[config.mk]
export PLATFORM = asap7
export DESIGN_NAME = serv_gpu_dbus_arb
export DESIGN_NICKNAME = d
export VERILOG_FILES = /design/src/rtl/serv_gpu_dbus_arb.sv
export SDC_FILE = /design/constraint.sdc
export NUM_CORES = 1
export LEC_CHECK = 0
export ABC_AREA = 1
export BUFFER_PORTS_ARGS = -buffer_cell BUFx2_ASAP7_75t_R
export CAP_MARGIN = 15
export CELL_PAD_IN_SITES_DETAIL_PLACEMENT = 1
export CELL_PAD_IN_SITES_GLOBAL_PLACEMENT = 2
export CORE_MARGIN = 2
export CORE_UTILIZATION = 30
export CORNER = TC
export DETAILED_ROUTE_END_ITERATION = 8
export GPL_TIMING_DRIVEN = 0
export PLACE_DENSITY = 0.88
export SETUP_SLACK_MARGIN = 40.0
export SYNTH_ARGS = -nofsm -noshare
export SYNTH_HDL_FRONTEND = slang
export SYNTH_SLANG_ARGS = --single-unit
export TNS_END_PERCENT = 100
[constraint.sdc]
# times in ps, capacitances in fF
create_clock -name clk -period 720 [get_ports clk]
set_input_delay 36 -clock clk [delete_from_list [all_inputs] [get_ports clk]]
set_output_delay 36 -clock clk [all_outputs]
set_load 10 [all_outputs]
[src/rtl/serv_gpu_dbus_arb.sv]
// serv_gpu_dbus_arb
// -----------------------------------------------------------------------------
// Shared data-bus arbiter for the multi-core SERV GPU array. NUM_CORES
// Wishbone-style SERV data ports share one data memory. Grants are round-robin
// and only one access is in flight at a time. Two MMIO words are decoded
// locally and never reach memory:
//   DONE_ADDR    - write sets the caller's sticky done flag, read returns o_done
//   BARRIER_ADDR - holds the caller until every still-running core has arrived
//
// Optional feature macro: SERV_GPU_BARRIER_EN
//   defined   : BARRIER_ADDR is decoded and the barrier release logic exists
//   undefined : BARRIER_ADDR is an ordinary memory address, no barrier state
//
// Ports
//   clk, rst          clock, synchronous active-high reset
//   i_cyc/i_we        per-core request / write enable (request held until ack)
//   i_adr/i_dat       per-core address / write data, core k at [32k+:32]
//   i_sel             per-core byte selects, core k at [4k+:4]
//   o_ack             one-cycle per-core acknowledge
//   o_rdt             read data broadcast to all cores, valid with o_ack
//   o_mem_en          one-cycle memory strobe
//   o_mem_we/adr/dat/sel  memory command, valid while o_mem_en is high
//   i_mem_rdt         memory read data, valid MEM_LATENCY cycles after strobe
//   o_done/o_all_done sticky per-core done flags and their AND
//   o_gnt_idx         index of the currently granted core
// -----------------------------------------------------------------------------
module serv_gpu_dbus_arb #(
    parameter int unsigned NUM_CORES    = 4,
    parameter int unsigned MEM_LATENCY  = 1,
    parameter logic [31:0] DONE_ADDR    = 32'hFFFF_FFFC,
    parameter logic [31:0] BARRIER_ADDR = 32'hFFFF_FFF8,
    localparam int unsigned IW = (NUM_CORES > 1) ? $clog2(NUM_CORES) : 1
) (
    input  logic                      clk,
    input  logic                      rst,
    input  logic [NUM_CORES-1:0]      i_cyc,
    input  logic [NUM_CORES-1:0]      i_we,
    input  logic [32*NUM_CORES-1:0]   i_adr,
    input  logic [32*NUM_CORES-1:0]   i_dat,
    input  logic [4*NUM_CORES-1:0]    i_sel,
    output logic [NUM_CORES-1:0]      o_ack,
    output logic [31:0]               o_rdt,
    output logic                      o_mem_en,
    output logic                      o_mem_we,
    output logic [31:0]               o_mem_adr,
    output logic [31:0]               o_mem_dat,
    output logic [3:0]                o_mem_sel,
    input  logic [31:0]               i_mem_rdt,
    output logic [NUM_CORES-1:0]      o_done,
    output logic                      o_all_done,
    output logic [IW-1:0]             o_gnt_idx
);

    localparam logic [1:0] S_IDLE   = 2'd0;
    localparam logic [1:0] S_ACCESS = 2'd1;
    localparam logic [1:0] S_WAIT   = 2'd2;
    localparam logic [1:0] S_ACK    = 2'd3;

    localparam logic [2:0] LAT_LAST = 3'(MEM_LATENCY - 1);
    localparam logic [NUM_CORES-1:0] ALL_ONES = {NUM_CORES{1'b1}};
    localparam logic [NUM_CORES-1:0] NO_CORES = {NUM_CORES{1'b0}};

    // Registered state and outputs
    logic [1:0]           state_q,   state_d;
    logic [IW-1:0]        gnt_q,     gnt_d;
    logic [IW-1:0]        rr_ptr_q,  rr_ptr_d;
    logic [NUM_CORES-1:0] arrived_q, arrived_d;
    logic [NUM_CORES-1:0] mask_q;
    logic [NUM_CORES-1:0] done_q,    done_d;
    logic                 all_done_q;
    logic [NUM_CORES-1:0] ack_q,     ack_d;
    logic [31:0]          rdt_q,     rdt_d;
    logic [2:0]           lat_cnt_q, lat_cnt_d;
    logic                 mem_en_q,  mem_en_d;
    logic                 mem_we_q,  mem_we_d;
    logic [31:0]          mem_adr_q, mem_adr_d;
    logic [31:0]          mem_dat_q, mem_dat_d;
    logic [3:0]           mem_sel_q, mem_sel_d;

    // Combinational helpers
    logic [NUM_CORES-1:0] elig_s;
    logic                 found_s;
    logic [IW-1:0]        pick_s;
    logic [31:0]          idx_s;
    logic [31:0]          pick_adr_s;
    logic                 pick_mmio_s;
    logic [31:0]          g_adr_s;
    logic                 g_we_s;
    logic                 g_is_done_s;
    logic [IW-1:0]        rr_next_s;
`ifdef SERV_GPU_BARRIER_EN
    logic                 g_is_bar_s;
    logic [NUM_CORES-1:0] arrived_set_s;
    logic [NUM_CORES-1:0] arrived_next_s;
`endif

    function automatic logic is_done_addr(input logic [31:0] adr);
        return (adr == DONE_ADDR);
    endfunction

    function automatic logic is_mmio_addr(input logic [31:0] adr);
`ifdef SERV_GPU_BARRIER_EN
        return (adr == DONE_ADDR) || (adr == BARRIER_ADDR);
`else
        return (adr == DONE_ADDR);
`endif
    endfunction

    // A core that was just acked (this cycle or the last) still shows its old
    // cyc, so it is kept out of arbitration until it can have dropped it.
    assign elig_s = i_cyc & ~arrived_q & ~mask_q & ~ack_q;

    // Round-robin pick: first eligible core at or above rr_ptr, with wrap
    always_comb begin
        found_s = 1'b0;
        pick_s  = {IW{1'b0}};
        idx_s   = 32'd0;
        for (int i = 0; i < int'(NUM_CORES); i++) begin
            idx_s = 32'(rr_ptr_q) + 32'(i);
            if (idx_s >= 32'(NUM_CORES)) begin
                idx_s = idx_s - 32'(NUM_CORES);
            end else begin
                idx_s = idx_s;
            end
            if (!found_s && elig_s[idx_s[IW-1:0]]) begin
                found_s = 1'b1;
                pick_s  = idx_s[IW-1:0];
            end else begin
                found_s = found_s;
            end
        end
    end

    assign pick_adr_s  = i_adr[32'd32 * 32'(pick_s) +: 32];
    assign pick_mmio_s = is_mmio_addr(pick_adr_s);
    assign g_adr_s     = i_adr[32'd32 * 32'(gnt_q) +: 32];
    assign g_we_s      = i_we[gnt_q];
    assign g_is_done_s = is_done_addr(g_adr_s);
`ifdef SERV_GPU_BARRIER_EN
    assign g_is_bar_s  = (g_adr_s == BARRIER_ADDR);
`endif
    assign rr_next_s   = (gnt_q == IW'(NUM_CORES - 1)) ? {IW{1'b0}} : gnt_q + IW'(1'b1);

    // Next-state logic: access FSM, then barrier release layered on top
    always_comb begin
        state_d   = state_q;
        gnt_d     = gnt_q;
        rr_ptr_d  = rr_ptr_q;
        done_d    = done_q;
        ack_d     = NO_CORES;
        rdt_d     = rdt_q;
        lat_cnt_d = lat_cnt_q;
        mem_en_d  = 1'b0;
        mem_we_d  = mem_we_q;
        mem_adr_d = mem_adr_q;
        mem_dat_d = mem_dat_q;
        mem_sel_d = mem_sel_q;
`ifdef SERV_GPU_BARRIER_EN
        arrived_set_s = NO_CORES;
`endif
        case (state_q)
            S_IDLE: begin
                if (found_s) begin
                    gnt_d   = pick_s;
                    state_d = S_ACCESS;
                    // The strobe is registered, so it is launched here to be
                    // high during the ACCESS cycle.
                    if (!pick_mmio_s) begin
                        mem_en_d  = 1'b1;
                        mem_we_d  = i_we[pick_s];
                        mem_adr_d = pick_adr_s;
                        mem_dat_d = i_dat[32'd32 * 32'(pick_s) +: 32];
                        mem_sel_d = i_sel[32'd4 * 32'(pick_s) +: 4];
                    end else begin
                        mem_en_d = 1'b0;
                    end
                end else begin
                    state_d = S_IDLE;
                end
            end
            S_ACCESS: begin
                if (g_is_done_s) begin
                    if (g_we_s) begin
                        done_d[gnt_q] = 1'b1;
                    end else begin
                        rdt_d = 32'(done_q);
                    end
                    ack_d[gnt_q] = 1'b1;
                    state_d      = S_ACK;
`ifdef SERV_GPU_BARRIER_EN
                end else if (g_is_bar_s) begin
                    arrived_set_s[gnt_q] = 1'b1;
                    state_d              = S_IDLE;
`endif
                end else begin
                    lat_cnt_d = 3'd0;
                    state_d   = S_WAIT;
                end
            end
            S_WAIT: begin
                if (lat_cnt_q == LAT_LAST) begin
                    rdt_d        = i_mem_rdt;
                    ack_d[gnt_q] = 1'b1;
                    state_d      = S_ACK;
                end else begin
                    lat_cnt_d = lat_cnt_q + 3'd1;
                end
            end
            S_ACK: begin
                rr_ptr_d = rr_next_s;
                state_d  = S_IDLE;
            end
            default: begin
                state_d = S_IDLE;
            end
        endcase

`ifdef SERV_GPU_BARRIER_EN
        // Release is judged on next-state arrived/done so that the last
        // arrival (or a DONE write that completes the set) releases in the
        // following cycle. Arrivals only happen in ACCESS, so the zeroed read
        // data never collides with a memory read ack.
        arrived_next_s = arrived_q | arrived_set_s;
        if ((arrived_next_s != NO_CORES) && ((arrived_next_s | done_d) == ALL_ONES)) begin
            ack_d     = ack_d | arrived_next_s;
            rdt_d     = 32'd0;
            arrived_d = NO_CORES;
        end else begin
            arrived_d = arrived_next_s;
        end
`else
        arrived_d = NO_CORES;
`endif
    end

    // State and output registers with synchronous reset
    always_ff @(posedge clk) begin
        if (rst) begin
            state_q    <= S_IDLE;
            gnt_q      <= {IW{1'b0}};
            rr_ptr_q   <= {IW{1'b0}};
            arrived_q  <= NO_CORES;
            mask_q     <= NO_CORES;
            done_q     <= NO_CORES;
            all_done_q <= 1'b0;
            ack_q      <= NO_CORES;
            rdt_q      <= 32'd0;
            lat_cnt_q  <= 3'd0;
            mem_en_q   <= 1'b0;
            mem_we_q   <= 1'b0;
            mem_adr_q  <= 32'd0;
            mem_dat_q  <= 32'd0;
            mem_sel_q  <= 4'd0;
        end else begin
            state_q    <= state_d;
            gnt_q      <= gnt_d;
            rr_ptr_q   <= rr_ptr_d;
            arrived_q  <= arrived_d;
            mask_q     <= ack_q;
            done_q     <= done_d;
            all_done_q <= &done_d;
            ack_q      <= ack_d;
            rdt_q      <= rdt_d;
            lat_cnt_q  <= lat_cnt_d;
            mem_en_q   <= mem_en_d;
            mem_we_q   <= mem_we_d;
            mem_adr_q  <= mem_adr_d;
            mem_dat_q  <= mem_dat_d;
            mem_sel_q  <= mem_sel_d;
        end
    end

    assign o_ack      = ack_q;
    assign o_rdt      = rdt_q;
    assign o_mem_en   = mem_en_q;
    assign o_mem_we   = mem_we_q;
    assign o_mem_adr  = mem_adr_q;
    assign o_mem_dat  = mem_dat_q;
    assign o_mem_sel  = mem_sel_q;
    assign o_done     = done_q;
    assign o_all_done = all_done_q;
    assign o_gnt_idx  = gnt_q;

endmodule

[asap7_excerpts/config.mk]
# Excerpt of asap7/config.mk
# A value set with ?= is a default, which the design's own settings replace.
export DONT_USE_CELLS          = *x1p*_ASAP7* *xp*_ASAP7*
export DONT_USE_CELLS          += SDF* ICG*
export IO_PLACER_H             ?= M4
export IO_PLACER_V             ?= M5
export MIN_ROUTING_LAYER       ?= M2
export MIN_CLK_ROUTING_LAYER   ?= M4
export MAX_ROUTING_LAYER       ?= M7
[asap7_excerpts/tech.lef]
# Excerpt of asap7/lef/asap7_tech_1x_201209.lef
LAYER M1
  TYPE ROUTING ;
  DIRECTION VERTICAL ;
  PITCH 0.036 ;
  WIDTH 0.018 ;
END M1
LAYER M2
  TYPE ROUTING ;
  DIRECTION HORIZONTAL ;
  WIDTH 0.018 ;
  PITCH 0.045 0.036 ;
END M2
LAYER M3
  TYPE ROUTING ;
  DIRECTION VERTICAL ;
  PITCH 0.036 ;
  WIDTH 0.018 ;
END M3
LAYER M4
  TYPE ROUTING ;
  DIRECTION HORIZONTAL ;
  PITCH 0.048 ;
  WIDTH 0.024 ;
END M4
LAYER M5
  TYPE ROUTING ;
  DIRECTION VERTICAL ;
  PITCH 0.048 ;
  WIDTH 0.024 ;
END M5
LAYER M6
  TYPE ROUTING ;
  DIRECTION HORIZONTAL ;
  PITCH 0.064 ;
  WIDTH 0.032 ;
END M6
LAYER M7
  TYPE ROUTING ;
  DIRECTION VERTICAL ;
  PITCH 0.064 ;
  WIDTH 0.032 ;
  TYPE ROUTING ;
  DIRECTION VERTICAL ;
END M7
# Excerpt of asap7/lef/asap7sc7p5t_28_R_1x_220121a.lef
SITE asap7sc7p5t
  CLASS CORE ;
  SIZE 0.054 BY 0.270 ;
END asap7sc7p5t
[asap7_excerpts/setRC.tcl]
# Excerpt of asap7/setRC.tcl
# Resistance in kohm and capacitance in fF, per um of wire. Final timing uses extracted values instead.
set_layer_rc -layer M2 -resistance 4.62311E-02 -capacitance 1.84542E-01
set_layer_rc -layer M3 -resistance 3.63251E-02 -capacitance 1.53955E-01
set_layer_rc -layer M4 -resistance 2.03083E-02 -capacitance 1.89434E-01
set_layer_rc -layer M5 -resistance 1.93005E-02 -capacitance 1.71593E-01
set_layer_rc -layer M6 -resistance 1.18619E-02 -capacitance 1.76146E-01
set_layer_rc -layer M7 -resistance 1.25311E-02 -capacitance 1.47030E-01
set_wire_rc -signal -resistance 3.23151E-02 -capacitance 1.73323E-01
set_wire_rc -clock -resistance 5.13971E-02 -capacitance 1.44549E-01
[asap7_excerpts/cells.lib]
/* An excerpt, not the whole library; the values are those that the flow read. Cells: for some kinds
   of gate, the type with the most total area after synthesis (run 1). It also covers part of the
   worst setup path after layout (run 1). Some of that path's arcs have their delay table, with only
   the index points near the path's slews and loads. All files have the units and conditions of the
   first. Other cells, attributes and tables are omitted. */
/* asap7/lib/NLDM/asap7sc7p5t_INVBUF_RVT_TT_nldm_220122.lib.gz */
library (asap7sc7p5t_INVBUF_RVT_TT_nldm_211120) {
  delay_model : table_lookup;
  capacitive_load_unit (1,ff);
  leakage_power_unit : "1pW";
  time_unit : "1ps";
  voltage_unit : "1V";
  nom_temperature : 25;
  nom_voltage : 0.7;
  operating_conditions (PVT_0P7V_25C) {
    process : 1;
    temperature : 25;
    voltage : 0.7;
  }
  lu_table_template (delay_template_7x7_x1) {
    variable_1 : input_net_transition;
    variable_2 : total_output_net_capacitance;
  }
  cell (BUFx3_ASAP7_75t_R) {
    area : 0.08748;
    pin (Y) {
      direction : output;
      function : "A";
      timing () {
        related_pin : "A";
        timing_sense : positive_unate;
        timing_type : combinational;
        cell_rise (delay_template_7x7_x1) {
          index_1 ("40, 80");
          index_2 ("11.52, 23.04");
          values ( \
            "40.228, 55.5787", \
            "47.4627, 62.842" \
          );
        }
      }
    }
    pin (A) {
      direction : input;
      capacitance : 0.62959;
    }
  }
  cell (INVx2_ASAP7_75t_R) {
    area : 0.05832;
    pin (Y) {
      direction : output;
      function : "!A";
      timing () {
        related_pin : "A";
        timing_sense : negative_unate;
        timing_type : combinational;
        cell_fall (delay_template_7x7_x1) {
          index_1 ("40, 80");
          index_2 ("1.44, 2.88");
          values ( \
            "12.5998, 17.2747", \
            "16.4394, 22.9061" \
          );
        }
      }
    }
    pin (A) {
      direction : input;
      capacitance : 1.19281;
    }
  }
}
/* asap7/lib/NLDM/asap7sc7p5t_OA_RVT_TT_nldm_211120.lib.gz */
library (asap7sc7p5t_OA_RVT_TT_nldm_211120) {
  lu_table_template (delay_template_7x7_x1) {
    variable_1 : input_net_transition;
    variable_2 : total_output_net_capacitance;
  }
  cell (OAI21x1_ASAP7_75t_R) {
    area : 0.11664;
    leakage_power () {
      value : 140.085;
    }
    pin (Y) {
      direction : output;
      function : "(!A1 * !A2) + (!B)";
      timing () {
        related_pin : "A2";
        timing_sense : negative_unate;
        timing_type : combinational;
        cell_fall (delay_template_7x7_x1) {
          index_1 ("10, 20, 40");
          index_2 ("0.72, 1.44, 2.88, 5.76, 11.52");
          values ( \
            "9.15038, 11.2579, 15.4091, 23.6117, 39.9646", \
            "11.1191, 13.4981, 17.8524, 26.0543, 42.4635", \
            "14.0621, 16.9359, 21.9755, 30.9006, 47.2554" \
          );
        }
      }
    }
    pin (A1) {
      direction : input;
      capacitance : 1.1124;
    }
    pin (A2) {
      direction : input;
      capacitance : 0.952497;
    }
    pin (B) {
      direction : input;
      capacitance : 1.25069;
    }
  }
}
/* asap7/lib/NLDM/asap7sc7p5t_SEQ_RVT_TT_nldm_220123.lib */
library (asap7sc7p5t_SEQ_RVT_TT_nldm_220123) {
  lu_table_template (delay_template_7x7) {
    variable_1 : input_net_transition;
    variable_2 : total_output_net_capacitance;
  }
  cell (DFFHQNx1_ASAP7_75t_R) {
    area : 0.2916;
    leakage_power () {
      value : 229.737;
    }
    pin (QN) {
      direction : output;
      function : "IQN";
      timing () {
        related_pin : "CLK";
        timing_sense : non_unate;
        timing_type : rising_edge;
        cell_rise (delay_template_7x7) {
          index_1 ("5, 10, 20, 40");
          index_2 ("0.72, 1.44");
          values ( \
            "46.8856, 51.7585", \
            "48.6113, 53.4897", \
            "51.8696, 56.7494", \
            "57.2704, 62.1524" \
          );
        }
      }
    }
    pin (CLK) {
      direction : input;
      capacitance : 0.474736;
    }
    pin (D) {
      direction : input;
      capacitance : 0.558822;
    }
    ff (IQN,IQNN) {
      clocked_on : "CLK";
      next_state : "!D";
    }
  }
}
/* asap7/lib/NLDM/asap7sc7p5t_SIMPLE_RVT_TT_nldm_211120.lib.gz */
library (asap7sc7p5t_SIMPLE_RVT_TT_nldm_211120) {
  lu_table_template (delay_template_7x7_x1) {
    variable_1 : input_net_transition;
    variable_2 : total_output_net_capacitance;
  }
  cell (NAND2x1_ASAP7_75t_R) {
    area : 0.08748;
    pin (Y) {
      direction : output;
      function : "(!A) + (!B)";
      timing () {
        related_pin : "B";
        timing_sense : negative_unate;
        timing_type : combinational;
        cell_fall (delay_template_7x7_x1) {
          index_1 ("10, 20, 40");
          index_2 ("0.72, 1.44, 2.88, 5.76");
          values ( \
            "8.14373, 10.2745, 14.4145, 22.6994", \
            "10.2158, 13.1088, 17.7457, 25.9856", \
            "12.9037, 16.8992, 23.1671, 32.7547" \
          );
        }
      }
    }
    pin (A) {
      direction : input;
      capacitance : 0.990183;
    }
    pin (B) {
      direction : input;
      capacitance : 0.990331;
    }
  }
  cell (NOR2x1_ASAP7_75t_R) {
    area : 0.08748;
    leakage_power () {
      value : 82.0628;
    }
    pin (Y) {
      direction : output;
      function : "(!A * !B)";
    }
    pin (A) {
      direction : input;
      capacitance : 1.00136;
    }
    pin (B) {
      direction : input;
      capacitance : 1.01718;
    }
  }
}
* Word-level counts from Yosys, hierarchy flattened
Index checks and enable logic that the tools add are counted.
Cells by class: shifts and indexed selects 4, reductions and logical operators 16, multiplexer cells 45, add/sub/neg operators 9, bitwise operators 8, magnitude comparators 11, equal/unequal tests 11
Operators by type and width (number):
- 128-bit by 8-bit variable part select with 32-bit output | 3
- 32-bit 2-to-1 mux | 3
- 32-bit equality test (second input constant) | 2
- 32-bit one-hot mux with 2 select lines | 1
- 2-bit 2-to-1 mux | 10
- 4-bit 2-to-1 mux | 5
- 2-bit by 3-bit less-than comparator with 1-bit output (second input constant) | 6
- 16-bit by 5-bit variable part select with 4-bit output | 1
- 1-bit 2-to-1 mux | 14
- 1-bit binary-select mux with 2-bit select | 6
- 2-bit != test (second input constant) | 5
- 3-bit greater-or-equal comparator (second input constant) | 3
- 4-bit AND | 2
- 4-bit inverter | 2
- 2-bit one-hot mux with 4 select lines | 1
- 4-bit one-hot mux with 2 select lines | 1
- 4-bit AND reduction | 2
- 2-bit by 1-bit subtractor with 2-bit output (second input constant) | 4
- 2-bit by 2-bit adder with 3-bit output (second input constant) | 2
- 2-bit equality test (second input constant) | 3
- 3-bit 2-to-1 mux | 2
- 3-bit one-hot mux with 2 select lines | 1
- 3-bit AND reduction | 2
- 1-bit logical AND | 4
- other kinds (15) | 19
Storage, ports and cells: register bits 124, bits of input ports 314, word-level logic and storage cells 118

* Logic depth before layout (Yosys ltp)
Gate-level depths: netlist (run 1).
depth in word-level cells 19, gate-level depth with buffers 23, gate-level depth less buffers 19

* Worst setup path after synthesis (run 1)
No wires, ideal clock.
path type register to register, start point register ack_q[3], in the netlist o_ack[3], end point register mem_adr_q[1], in the netlist o_mem_adr[1], period minus slack after synthesis 565.6 ps, slack 154.4 ps, required time 699.5 ps, path buffers 3, arrival 545.1 ps, cell stages (with the launch flop) 21, cells stage by stage DFFHQNx1 -> INVx1 -> OAI21x1 -> AOI21x1 -> NOR2x2 -> INVx3 -> OAI21x1 -> NAND2x2 -> BUFx6f -> BUFx6f -> AND3x1 -> OAI21x1 -> NAND2x1 -> NAND2x1 -> NOR2x1 -> NAND2x1 -> NOR2x1 -> AOI21x1 -> BUFx6f -> OAI21x1 -> NOR2x2
On the way: cells in the longest elaborated chain, start to end 18, elaborated cells on any way between the ends 28
RTL lines:
- start: declaration | line 71 | logic [NUM_CORES-1:0] ack_q, ack_d;
- start signal: assignment | line 262 | ack_q <= ack_d;
- 4-bit inverter * | line 111 | assign elig_s = i_cyc & ~arrived_q & ~mask_q & ~ack_q;
- 4-bit AND * | line 111
- 1-bit binary-select mux with 2-bit select | line 125 | if (!found_s && elig_s[idx_s[IW-1:0]]) begin
- 1-bit 2-to-1 mux (not written as such) | line 125
- 1-bit 2-to-1 mux | line 125
- 1-bit zero test | line 125
- 1-bit logical AND | line 125
- 1-bit 2-to-1 mux | line 125
- (+2 left out)
- 1-bit 2-to-1 mux | line 125
- 1-bit zero test | line 125
- 1-bit logical AND | line 125
- 2-bit 2-to-1 mux | line 125
- 128-bit by 8-bit variable part select with 32-bit output | line 134 | assign pick_adr_s = i_adr[32'd32 * 32'(pick_s) +: 32];
- 32-bit equality test | line 105 | return (adr == DONE_ADDR);
- 1-bit inverter (no line)
- 3-bit AND reduction (no line)
- end signal: assignment | line 267 | mem_adr_q <= mem_adr_d;
- end: declaration | line 76 | logic [31:0] mem_adr_q, mem_adr_d;
Mark *: on every way between the ends. The rest lies on a longest branch, timed or not. The select of a mux whose other input is x is not followed. A chain may end at the register's enable or synchronous reset.

* Worst setup path in the final report (run 1)
start point register rr_ptr_q[0], end point register mem_adr_q[3], in the netlist o_mem_adr[3]
On the way: cells in the longest elaborated chain, start to end 18, elaborated cells on any way between the ends 41
RTL lines:
- start: declaration | line 66 | logic [IW-1:0] rr_ptr_q, rr_ptr_d;
- start signal: assignment | line 241 | rr_ptr_q <= {IW{1'b0}};
- start signal: assignment | line 257 | rr_ptr_q <= rr_ptr_d;
- parallel branches: the longest is 18 deep, another holds 2-bit by 1-bit adder with 3-bit output
Several ways; the timed one is not identified. The select of a mux whose other input is x is not followed.

* The excerpt's cells in the synthesized netlist (run 1)
Cells by type:
- DFFHQNx1 | number 124, total area 36.158 sq um
- OAI21x1 | number 155, total area 18.079 sq um
- NOR2x1 | number 198, total area 17.321 sq um
- NAND2x1 | number 77, total area 6.736 sq um
- BUFx3 | number 10, total area 0.875 sq um
- INVx2 | number 1, total area 0.058 sq um
- types not in the excerpt (24) | number 925, total area 79.607 sq um
- total | number 1490, total area 158.835 sq um

* Worst setup path after layout (run 1), arc by arc
With extracted wires. A load is pins plus wire; the timer also models wire resistance, so a delay can differ from the table's value at that load.
Launch: path type register to register, launch clock arrival 77.8 ps
Arc by arc:
- DFFHQNx1 | arc CLK -> QN, transitions rise -> rise, wire delay to the input 0.0 ps, input transition 12.6 ps, fanout 1, load capacitance 1.32 fF, cell delay 53.5 ps
- BUFx6f | arc A -> Y, transitions rise -> rise, wire delay to the input 0.1 ps, input transition 23.4 ps, fanout 9, load capacitance 14.53 fF, cell delay 28.0 ps
- XNOR2x1 | arc A -> Y, transitions rise -> rise, wire delay to the input 1.7 ps, input transition 28.2 ps, fanout 4, load capacitance 4.97 fF, cell delay 35.7 ps
- INVx2 | arc A -> Y, transitions rise -> fall, wire delay to the input 0.3 ps, input transition 51.9 ps, fanout 2, load capacitance 2.60 fF, cell delay 17.8 ps
- AOI21x1 | arc B -> Y, transitions fall -> rise, wire delay to the input 0.2 ps, input transition 20.5 ps, fanout 2, load capacitance 3.15 fF, cell delay 24.7 ps
- NOR2x2 | arc B -> Y, transitions rise -> fall, wire delay to the input 0.2 ps, input transition 35.8 ps, fanout 5, load capacitance 6.96 fF, cell delay 26.6 ps
- INVx3 | arc A -> Y, transitions fall -> rise, wire delay to the input 1.3 ps, input transition 35.1 ps, fanout 3, load capacitance 3.21 fF, cell delay 16.6 ps
- OAI21x1 | arc A2 -> Y, transitions rise -> fall, wire delay to the input 0.1 ps, input transition 18.8 ps, fanout 10, load capacitance 11.17 fF, cell delay 39.0 ps
- NAND2x2 | arc B -> Y, transitions fall -> rise, wire delay to the input 4.1 ps, input transition 80.3 ps, fanout 5, load capacitance 5.95 fF, cell delay 41.0 ps
- NAND2x2 | arc B -> Y, transitions rise -> fall, wire delay to the input 1.4 ps, input transition 48.0 ps, fanout 4, load capacitance 4.11 fF, cell delay 20.6 ps
- BUFx3 | arc A -> Y, transitions fall -> fall, wire delay to the input 0.5 ps, input transition 25.8 ps, fanout 10, load capacitance 12.82 fF, cell delay 35.2 ps
- NOR2x1 | arc B -> Y, transitions fall -> rise, wire delay to the input 4.0 ps, input transition 38.9 ps, fanout 1, load capacitance 1.06 fF, cell delay 17.7 ps
- OAI21x1 | arc A2 -> Y, transitions rise -> fall, wire delay to the input 0.1 ps, input transition 21.2 ps, fanout 1, load capacitance 1.04 fF, cell delay 12.3 ps
- NAND2x1 | arc B -> Y, transitions fall -> rise, wire delay to the input 0.1 ps, input transition 25.5 ps, fanout 2, load capacitance 3.21 fF, cell delay 25.7 ps
- NAND2x1 | arc B -> Y, transitions rise -> fall, wire delay to the input 0.5 ps, input transition 36.3 ps, fanout 1, load capacitance 2.27 fF, cell delay 19.4 ps
- NOR2x1 | arc B -> Y, transitions fall -> rise, wire delay to the input 0.6 ps, input transition 24.2 ps, fanout 1, load capacitance 1.11 fF, cell delay 15.0 ps
- NAND2x1 | arc B -> Y, transitions rise -> fall, wire delay to the input 0.1 ps, input transition 17.9 ps, fanout 1, load capacitance 1.07 fF, cell delay 11.1 ps
- NOR2x1 | arc B -> Y, transitions fall -> rise, wire delay to the input 0.1 ps, input transition 12.5 ps, fanout 2, load capacitance 2.88 fF, cell delay 18.9 ps
- INVx1 | arc A -> Y, transitions rise -> fall, wire delay to the input 0.7 ps, input transition 30.3 ps, fanout 1, load capacitance 1.00 fF, cell delay 13.3 ps
- OAI21x1 | arc A2 -> Y, transitions fall -> rise, wire delay to the input 0.1 ps, input transition 14.2 ps, fanout 5, load capacitance 5.57 fF, cell delay 31.5 ps
- BUFx3 | arc A -> Y, transitions rise -> rise, wire delay to the input 0.7 ps, input transition 56.5 ps, fanout 10, load capacitance 14.75 fF, cell delay 46.0 ps
- BUFx6f | arc A -> Y, transitions rise -> rise, wire delay to the input 2.8 ps, input transition 51.6 ps, fanout 10, load capacitance 11.53 fF, cell delay 33.0 ps
- NOR2x1 | arc B -> Y, transitions rise -> fall, wire delay to the input 0.6 ps, input transition 23.0 ps, fanout 1, load capacitance 1.07 fF, cell delay 13.8 ps
- NOR2x1 | arc A -> Y, transitions fall -> rise, wire delay to the input 0.0 ps, input transition 22.1 ps, fanout 1, load capacitance 0.86 fF, cell delay 14.5 ps
At the end point: arrival 709.2 ps, required time 783.8 ps, slack 74.7 ps

==> impl_metrics.py, run 1 <==
metrics = {
    "run_status": {
        "outcome": "complete, no violations",
    },
    "worst_setup_path": {
        "crit_type": "flip-flop to flip-flop",
        "cpPeakStageDelay_ps": 53,
        "path_max_fanout": 10,
        "start_kind": "flip-flop",
        "cp_cell_sequence": "BUFx6f -> XNOR2x1 -> INVx2 -> AOI21x1 -> NOR2x2 -> INVx3 -> OAI21x1 -> NAND2x2 -> NAND2x2 -> BUFx3 -> NOR2x1 -> OAI21x1 -> NAND2x1 -> NAND2x1 -> NOR2x1 -> NAND2x1 -> NOR2x1 -> INVx1 -> OAI21x1 -> BUFx3 -> BUFx6f -> NOR2x1 -> NOR2x1",
        "end_kind": "flip-flop",
        "arrival_ps": 709,
        "path_delay_family": "simple AND/OR/NAND/NOR gates",
        "rrSetupSlack_ps": 75,
        "worstPathRequired_ps": 784,
        "crit_buf_inv": 7,
        "slowest_stage": "DFFHQNx1",
        "crit_top_cell": "NOR2x1",
    },
    "placement": {
        "dp_worst_setup_slack_ps": 76.7,
        "gp_congestion": 0.598,
        "dp_hpwl_mm": 5.44,
        "place.port_buffers": 425,
        "placed_area_um2": 195,
        "placedCellCount": 2083,
    },
    "timing": {
        "tightest_slew_ps": 137,
        "maxSlewHeadroom_pct": 57.3,
        "tns_ps": 0,
        "rsz0062_at_grt": "no",
        "clock.fmax_mhz": 1550,
        "fin_ws_ps": 74.7,
        "slew_viol_final": 0,
        "finClkSkew_ps": 6.16,
        "period_share_pct": 89.6,
        "hold_viol": 0,
        "min_period_ps": 645,
        "setup_viol": 0,
    },
    "yosys": {
        "syn_nets": 1804,
        "synth-async-reset-ratio_pct": 0,
        "syn_area_per_cell_um2": 0.107,
        "ys_ff_latch": 124,
        "synth.top_cell.area_share_pct": 22.8,
        "synth_xor_area_share_pct": 0.110,
        "yosysTopAreaCell": "DFFHQNx1",
        "ys.flop_type": "DFFHQNx1",
        "syn-instance-count": 1490,
        "synthAdderAreaFrac_pct": 0,
        "synthSimpleGateAreaFrac_pct": 27.7,
        "synth_area_um2": 159,
        "synth_common_cells": "INVx1 (257), NOR2x1 (198), AO21x1 (190)",
        "ys_types": 30,
        "ys_seq_area_share_pct": 22.8,
        "ys_top_cells_by_area": "DFFHQNx1 (23%), OAI21x1 (11%), NOR2x1 (11%)",
        "synth-compound-area-share_pct": 36.1,
        "yosysMostFrequentCell": "INVx1",
        "synth_comb_area_leader": "compound AO/OA/AOI/OAI gates",
        "yosys_warnings": 1,
    },
    "layout": {
        "antenna_cells": 0,
        "design_area_um2": 204,
        "n_fill_cell": 3593,
        "nNetsFinal": 2249,
        "drive_gt1_share_pct": 32.8,
        "multiInputGateArea_um2": 102,
        "seq_area_um2": 36.2,
        "areaGrowthSynthToFinish_pct": 28.1,
        "final_util_pct": 39.1,
        "final_cells": 2116,
    },
    "cts": {
        "cts_hold_buf": 1,
        "cts_resized": 0,
        "htree_levels": 4,
        "path_clk_slew_ps": 13,
        "cts_buffers": 17,
        "ctsRootBufferMaster": "BUFx8",
        "cts_tree": "done",
        "ctsLongestPathBuffers": 2,
        "cts.sinks": 124,
        "cts_setup_buffers": 0,
        "insertion_delay_ps": 79,
    },
    "detailed_routing": {
        "drt_iter0_markers": 293,
        "via_count": 14921,
        "viasPerCell": 7.05,
        "wire_per_inst_um": 2.99,
        "ant_nets": 0,
        "drt-pass1-iter-count": 4,
        "post-route-drc-count": 0,
        "routed_wl_mm": 6.33,
    },
    "global_route": {
        "grt-ovfl-total": 0,
        "track_usage_pct": 10.2,
        "busiest_layer": "M2",
        "grtUsagem3_pct": 18.8,
        "grt_use_m2_pct": 21.5,
        "use_m4_pct": 5.21,
        "grt_pass1_wl_mm": 9.08,
        "grt_pass1_vias": 14354,
        "grt_max_degree": 17,
    },
    "floorplanning": {
        "rows": 84,
        "io_pins": 427,
        "dieArea_um2": 729,
        "die_h_um": 27.0,
        "initial_core_util_pct": 30.5,
        "core_um2": 521,
        "dieWidth_um": 27.0,
    },
    "power": {
        "p_leak_nw": 165,
        "ir_worst_vdd_mv": 2.35,
        "power_density_nw_per_um2": 6170,
    },
    "job": {
        "cap_viol_max_count": 0,
    },
    "min_path": {
        "min_path_type": "input pin to flip-flop",
    },
}
[per-stage QoR]
step / power (W) / hold WS (ps)
after floorplan: 0.000797 / 53.1
after global placement: 0.000935 / 56.5
after detailed placement: 0.000940 / 56.1
after CTS: 0.00126 / 1.76
after global routing: 0.00130 / 1.52
final: 0.00126 / 5.90
[metal layers]
layer / vias up / wire length [um]
M2: 7871 / 2330
M3: 1005 / 2710
M6: 0 / 0
M5: 2 / 477
M7: - / 0
M4: 258 / 817
M1: 5785 / -
[power breakdown]
group          internal [W]  switching, W  leakage [nW]
logic              0.000238      0.000429           125
registers          0.000256    0.00000852          27.9
clock network      0.000212      0.000112          12.2
[sequential cells by signal (all words and copies together) (netlist names)]
name / flops
o_mem_sel: 4
o_mem_en: 1
rr_ptr_q: 2
o_mem_adr: 32
o_done: 4
o_mem_dat: 32
o_mem_we: 1
o_ack: 4
o_gnt_idx: 2
mask_q: 4
o_rdt: 32
state_q: 2
o_all_done: 1
lat_cnt_q: 3
[area by class of cell]
class                      instances  area share (%)
timing repair buffer             426            15.3
buffer                           115            4.78
tap                              168            2.41
multi-input combinational        991            49.9
inverter                         260            5.62
clock buffer                      23            3.40
clock inverter                     9           0.895
sequential                       124            17.8
[cells by family after synthesis]
| kind of cell | after synthesis |
|---|---|
| XOR/XNOR | 1 |
| buffers and inverters | 375 |
| AO/OA/AOI/OAI | 517 |
| AND/OR/NAND/NOR | 473 |
| flip-flops | 124 |
[placed cells by master (no fill, tap or decap), drive strengths merged, types with 4 or more instances in the layout]
master,count
AND3,69
OA21,8
NOR2,200
AND2,47
AO21,190
BUF,564
AO22,30
OR3,36
AND4,11
DFFHQN,124
INV,265
NAND2,81
AOI22,8
AO221,30
AOI211,18
NAND3,8
NOR3,21
CKINVDC,4
OAI21,155
AOI21,76
[worst reg2reg max path, delay by kind of cell, from the launching register on]
kind,cells,stage delay [ps]
AND/OR/NAND/NOR,11,236
buffers and inverters,7,196
AO/OA/AOI/OAI,4,108
flip-flops,1,53
XOR/XNOR,1,37
[path summary, 6_finish.rpt]
| check | startpoint | to | cells past startpoint |
|---|---|---|---|
| worst min register to register | o_ack[3]$_SDFF_PP0_ | mask_q[3]$_SDFF_PP0_ | 1 |
| worst max register to register | rr_ptr_q[0]$_SDFFE_PP0P_ | o_mem_adr[3]$_SDFFE_PP0P_ | 23 |
| worst max-delay path | rr_ptr_q[0]$_SDFFE_PP0P_ | o_mem_adr[3]$_SDFFE_PP0P_ | 23 |
| worst min-delay path | rst | mask_q[1]$_SDFF_PP0_ | 3 |
Power figures use the tool's default switching activity.
==> run 2: changes to the inputs <==
--- a/config.mk
+++ b/config.mk
@@ -10,6 +10,7 @@
 export CAP_MARGIN = 15
 export CELL_PAD_IN_SITES_DETAIL_PLACEMENT = 1
 export CELL_PAD_IN_SITES_GLOBAL_PLACEMENT = 2
+export CORE_ASPECT_RATIO = 0.9
 export CORE_MARGIN = 2
 export CORE_UTILIZATION = 30
 export CORNER = TC
==> run 2 against run 1 <==
- setup slack better by 7.1 ps
- wire length increased by 1.1%
- largest power group unchanged
- worst hold slack better by 0.51 ps
- core utilization decreased by 0.44 points
- first-iteration DRC count decreased by 2.4%
- clock-buffer cell count shrank 1
- final cell count is 0.38% lower
- maximum frequency grew 1.1%
- register-to-register slack improved by 7 ps
- non-clock buffer count increased by 2
- sequential cell count stayed put
==> impl_metrics.py, run 2 (same netlist as run 1, synthesis figures left out) <==
metrics = {
    "power": {
        "swShare_pct": 44.0,
        "pwr-share-comb_pct": 54.3,
        "power_density_nw_per_um2": 6090,
        "power_switching_w": 0.000541,
        "ir_worst_vdd_mv": 1.99,
        "p_int_w": 0.000689,
        "power.share.clock_pct": 24.2,
        "pwr-share-seq_pct": 21.5,
        "p_leak_nw": 164,
    },
    "min_path": {
        "min_path_type": "input pin to flip-flop",
        "min-delay-start": "i_dat[100]",
        "holdPathEnd": "o_mem_dat[4]$_SDFFE_PP0P_",
        "min_path_cells": 5,
    },
    "layout": {
        "areaGrowthSynthToFinish_pct": 27.2,
        "final_util_pct": 38.7,
        "multiInputGateArea_um2": 102,
        "final_cells": 2108,
        "nNetsFinal": 2251,
        "n_fill_cell": 3580,
        "drive_gt1_share_pct": 32.8,
        "antenna_cells": 0,
        "seq_area_um2": 36.2,
        "final_cell_mix": "BUFx2 (518), INVx1 (257), NOR2x1 (198), AO21x1 (190), OAI21x1 (155)",
        "final_common_cell": "BUFx2",
    },
    "cts": {
        "htree_levels": 4,
        "path_clk_slew_ps": 12,
        "cts_setup_buffers": 0,
        "cts.sinks": 124,
        "ctsLongestPathBuffers": 2,
        "ctsRootBufferMaster": "BUFx8",
        "cts_tree": "done",
        "cts_buffers": 17,
        "cts_hold_buf": 3,
        "cts_resized": 0,
        "insertion_delay_ps": 91,
    },
    "placement": {
        "place.port_buffers": 425,
        "dp_hpwl_mm": 5.44,
        "gp_congestion": 0.606,
        "dp_worst_setup_slack_ps": 81.3,
        "placedCellCount": 2075,
    },
    "global_route": {
        "track_usage_pct": 10.3,
        "grt_pass1_vias": 14401,
        "grt-ovfl-total": 0,
        "grt_max_degree": 17,
        "grt_pass1_wl_mm": 9.05,
    },
    "timing": {
        "tightest_slew_ps": 121,
        "maxSlewHeadroom_pct": 62.2,
        "clock.fmax_mhz": 1570,
        "slew_viol_final": 0,
        "period_share_pct": 88.6,
        "rsz0062_at_grt": "no",
        "fin_ws_ps": 81.8,
        "finClkSkew_ps": 19.2,
        "hold_viol": 0,
        "setup_viol": 0,
        "min_period_ps": 638,
        "tns_ps": 0,
    },
    "detailed_routing": {
        "viasPerCell": 7.15,
        "wire_per_inst_um": 3.04,
        "post-route-drc-count": 0,
        "drt_iter0_markers": 286,
        "routed_wl_mm": 6.40,
        "drt-pass1-iter-count": 4,
        "via_count": 15076,
        "ant_nets": 0,
    },
    "worst_setup_path": {
        "crit_buf_inv": 7,
        "worstPathRequired_ps": 782,
        "timing.rr.end": "o_mem_adr[2]$_SDFFE_PP0P_",
        "start_kind": "flip-flop",
        "arrival_ps": 700,
        "cp_cell_sequence": "BUFx6f -> INVx3 -> OAI21x1 -> AOI21x1 -> NOR2x2 -> INVx3 -> OAI21x1 -> NAND2x2 -> NAND2x2 -> BUFx3 -> NOR2x1 -> OAI21x1 -> NAND2x1 -> NAND2x1 -> NOR2x1 -> NAND2x1 -> NOR2x1 -> INVx1 -> OAI21x1 -> BUFx3 -> BUFx6f -> NOR2x1 -> NOR2x1",
        "slowest_stage": "DFFHQNx1",
        "crit_type": "flip-flop to flip-flop",
        "end_kind": "flip-flop",
        "crit_top_cell": "NOR2x1",
        "r2r_cells": 23,
        "cpPeakStageDelay_ps": 52,
        "reg2reg_from": "rr_ptr_q[0]$_SDFFE_PP0P_",
        "rrSetupSlack_ps": 82,
        "path_max_fanout": 10,
        "path_delay_family": "simple AND/OR/NAND/NOR gates",
    },
    "floorplanning": {
        "die_h_um": 25.8,
        "io_pins": 427,
        "rows": 80,
        "core_um2": 523,
        "initial_core_util_pct": 30.4,
        "dieArea_um2": 730,
        "dieWidth_um": 28.3,
    },
    "run_status": {
        "outcome": "complete, no violations",
    },
    "job": {
        "cap_viol_max_count": 0,
    },
}
[run 2: changes by cell type in the layout (fill, tap and decap cells not counted)]
cell and change:
BUFx10 -3, BUFx2 +4, CKINVDCx5p33 -2, CKINVDCx6p67 -1, INVx3 +6, INVx5 -4
[run 2: how the worst max path moves through the flow]
| stage | start | to | slack [ps] | depth (start not counted) |
|---|---|---|---|---|
| after floorplan | o_ack[3]$_SDFF_PP0_ | o_mem_adr[1]$_SDFFE_PP0P_ | 154 | 20 |
| after global placement | rr_ptr_q[0]$_SDFFE_PP0P_ | o_mem_adr[2]$_SDFFE_PP0P_ | 87 | 23 |
| after detailed placement | rr_ptr_q[0]$_SDFFE_PP0P_ | o_mem_adr[2]$_SDFFE_PP0P_ | 81 | 23 |
| after CTS | rr_ptr_q[0]$_SDFFE_PP0P_ | o_mem_adr[2]$_SDFFE_PP0P_ | 79 | 23 |
| after global routing | rr_ptr_q[0]$_SDFFE_PP0P_ | o_mem_adr[2]$_SDFFE_PP0P_ | 53 | 23 |
| final | rr_ptr_q[0]$_SDFFE_PP0P_ | o_mem_adr[2]$_SDFFE_PP0P_ | 82 | 23 |
[run 2: per-stage QoR]
stage               total power [W]  hold slack, ps  area, um2
finish                      0.00123            6.41        202
global placement           0.000935            58.3        194
floorplan                  0.000797            53.1        159
detailed placement         0.000940            57.6        194
global route                0.00127            3.48        202
CTS                         0.00124            5.29        202
[run 2: power by group through the flow]
| stage | clock, W | combinational [W] | sequential (W) |
|---|---|---|---|
| finish | 0.000298 | 0.000668 | 0.000265 |
| global route | 0.000310 | 0.000696 | 0.000266 |
| CTS | 0.000302 | 0.000671 | 0.000265 |
| detailed placement | 0 | 0.000669 | 0.000270 |
| global placement | 0 | 0.000665 | 0.000270 |
| floorplan | 0 | 0.000528 | 0.000269 |
[run 2: layer usage]
| metal | GRT usage [%] | vias to the layer above | wire [um] |
|---|---|---|---|
| M1 | - | 5788 | - |
| M2 | 21.2 | 7979 | 2330 |
| M3 | 18.9 | 995 | 2750 |
| M4 | 5.77 | 302 | 824 |
| M5 | 4.79 | 6 | 502 |
| M6 | 0 | 6 | 0 |
| M7 | 0 | - | 0 |
[run 2: worst reg2reg max path: cells and delay by family (launching register included)]
family                 cells  stage delay [ps]
buffers and inverters      7              200
DFF                        1               52
AOI/OAI and AO/OA          5              134
and+or+nand+nor           11              236
[run 2: area by class of cell]
cell class / instances / area share, %
inverters: 260 / 5.67
multi-input cells: 991 / 50.2
clock inverters: 8 / 0.426
repair buffers: 428 / 15.4
well taps: 160 / 2.31
flip-flops and latches: 124 / 17.9
plain buffers: 115 / 4.81
clock buffers: 22 / 3.19
==> run 3: changes to the inputs <==
--- a/config.mk
+++ b/config.mk
@@ -15,8 +15,9 @@
 export CORE_UTILIZATION = 30
 export CORNER = TC
 export DETAILED_ROUTE_END_ITERATION = 8
-export GPL_TIMING_DRIVEN = 0
 export PLACE_DENSITY = 0.88
+export RECOVER_POWER = 50
+export REMOVE_ABC_BUFFERS = 1
 export SETUP_SLACK_MARGIN = 40.0
 export SYNTH_ARGS = -nofsm -noshare
 export SYNTH_HDL_FRONTEND = slang
==> run 3 against run 2 <==
- the flow now finishes with violations (max-slew violations)
- final cell count fell by 4.0%
- non-clock buffer count down 87
- clock power rose by 10%
- critical path type unchanged
- largest power group unchanged
==> impl_metrics.py, run 3 (same netlist as run 1, synthesis figures left out) <==
metrics = {
    "cts": {
        "insertion_delay_ps": 81,
        "cts.sinks": 124,
        "ctsRootBufferMaster": "BUFx8",
        "cts_tree": "done",
        "ctsLongestPathBuffers": 2,
        "cts_buffers": 17,
        "cts_setup_buffers": 0,
        "htree_levels": 4,
        "path_clk_slew_ps": 12,
    },
    "detailed_routing": {
        "m3_length_mm": 2.39,
        "viasPerCell": 7.23,
        "ant_nets": 0,
        "routed_wl_mm": 5.79,
        "wl_m2_mm": 2.09,
        "drt_iter0_markers": 276,
        "via_count": 14622,
        "wire_per_inst_um": 2.86,
        "drt-pass1-iter-count": 4,
        "m4RoutedLength_um": 820,
        "post-route-drc-count": 0,
    },
    "power": {
        "power.share.clock_pct": 26.7,
        "total_power_w": 0.00123,
        "p_leak_nw": 158,
        "ir_worst_vdd_mv": 2.08,
        "swShare_pct": 42.5,
        "pwr-share-comb_pct": 51.8,
        "power_density_nw_per_um2": 6280,
        "pwr-share-seq_pct": 21.6,
        "p_int_w": 0.000709,
        "power_switching_w": 0.000524,
    },
    "layout": {
        "final_cell_mix": "BUFx2 (430), INVx1 (256), NOR2x1 (198), AO21x1 (190), OAI21x1 (155)",
        "antenna_cells": 0,
        "final_common_cell": "BUFx2",
        "n_fill_cell": 3477,
        "drive_gt1_share_pct": 29.9,
        "areaGrowthSynthToFinish_pct": 23.7,
        "final_util_pct": 37.6,
        "nNetsFinal": 2164,
    },
    "global_route": {
        "track_usage_pct": 9.31,
        "grt-ovfl-total": 0,
        "grt_max_degree": 75,
        "grt_pass1_vias": 13972,
        "grt_pass1_wl_mm": 8.37,
    },
    "timing": {
        "rsz0062_at_grt": "no",
        "period_share_pct": 94.5,
        "slew_viol_final": 52,
        "tightest_slew_ps": 365,
        "maxSlewHeadroom_pct": -14.0,
        "fin_ws_ps": 39.3,
        "setup_viol": 0,
        "hold-worst-slack_ps": 7.99,
        "hold_viol": 0,
        "clock.fmax_mhz": 1470,
        "min_period_ps": 681,
        "finClkSkew_ps": 6.54,
    },
    "worst_setup_path": {
        "arrival_ps": 746,
        "worstPathRequired_ps": 785,
        "end_kind": "flip-flop",
        "crit_type": "flip-flop to flip-flop",
        "start_kind": "flip-flop",
        "path_max_fanout": 67,
    },
    "floorplanning": {
        "io_pins": 427,
        "initial_core_util_pct": 30.4,
        "rows": 80,
        "core_um2": 523,
        "dieWidth_um": 28.3,
        "dieArea_um2": 730,
        "die_h_um": 25.8,
    },
    "run_status": {
        "outcome": "finished with violations",
        "violations": "max-slew violations",
    },
    "placement": {
        "gp_congestion": 0.565,
        "place.port_buffers": 426,
        "dp_worst_setup_slack_ps": 96.3,
        "dp_hpwl_mm": 4.52,
    },
    "job": {
        "cap_viol_max_count": 0,
    },
    "min_path": {
        "min_path_type": "input pin to flip-flop",
    },
}
-- run 3: cell count changes in the layout (fill, tap and decap cells not counted), moves of 2 or more --
cell	delta
BUFx2	-88
DFFHQNx1	-2
BUFx3	+9
BUFx10	+9
INVx4	+2
DFFHQNx2	+2
INVx3	-5
BUFx6f	-13
-- run 3: cell type report --
class | instances | area, um2 | share of cell area (%)
inverter | 260 | 11.5 | 5.86
multi-input combinational | 991 | 102 | 51.7
timing repair buffer | 456 | 34.6 | 17.6
sequential | 124 | 36.2 | 18.4
clock inverter | 4 | 0.365 | 0.186
clock buffer | 28 | 7.58 | 3.86
tap | 160 | 4.67 | 2.38
-- run 3: what timing repair did --
action	CTS	global route
hold buffers	1	0
endpoints found under the setup margin	0	21
resized for setup	0	6
hold endpoints to repair	7	0
-- run 3: routing by layer --
layer	up-vias	global-route usage, %
M1	5616	-
M2	7679	19.1
M3	979	16.2
M4	338	6.29
M5	6	4.70
M6	4	0
M7	-	0
-- run 3: worst paths after layout --
path / from / end / slack, ps / cells past startpoint
worst max-delay path: rr_ptr_q[0]$_SDFFE_PP0P_ / o_mem_we$_SDFFE_PP0P_ / 39 / 18
worst min-delay path: i_we[3] / o_done[3]$_SDFF_PP0_ / 8 / 5
worst max register to register: rr_ptr_q[0]$_SDFFE_PP0P_ / o_mem_we$_SDFFE_PP0P_ / 39 / 18
worst min register to register: o_ack[3]$_SDFF_PP0_ / mask_q[3]$_SDFF_PP0_ / 56 / 1
-- run 3: stage by stage --
| step | cells | setup TNS [ps] | area [um2] |
|---|---|---|---|
| final | 2023 | 0 | 196 |
| after global routing | 2023 | 0 | 196 |
| after CTS | 2023 | 0 | 196 |
| after detailed placement | 1990 | 0 | 188 |
| after global placement | 1990 | 0 | 188 |
| after floorplan | 1375 | -31994 | 149 |
-- run 3: power by group through the flow --
stage               logic, W  registers (W)  clock network (W)
global placement    0.000633       0.000271                  0
finish              0.000638       0.000266           0.000329
floorplan           0.000535       0.000272                  0
CTS                 0.000639       0.000266           0.000333
global route        0.000667       0.000267           0.000342
detailed placement  0.000638       0.000271                  0
-- run 3: worst max-delay path, cell delays in order (launching register included) --
cell and delay [ps]:
DFFHQNx2 77, XNOR2x1 39, INVx2 18, AOI21x1 26, NOR2x2 28, INVx3 17
OAI21x1 18, NAND2x2 20, BUFx8 45, AND3x1 55, OAI21x1 17, AOI22x1 25
NAND2x1 14, NOR2x1 14, NAND2x1 12, OAI21x1 36, BUFx10 41, NOR2x1 32
NOR2x1 16
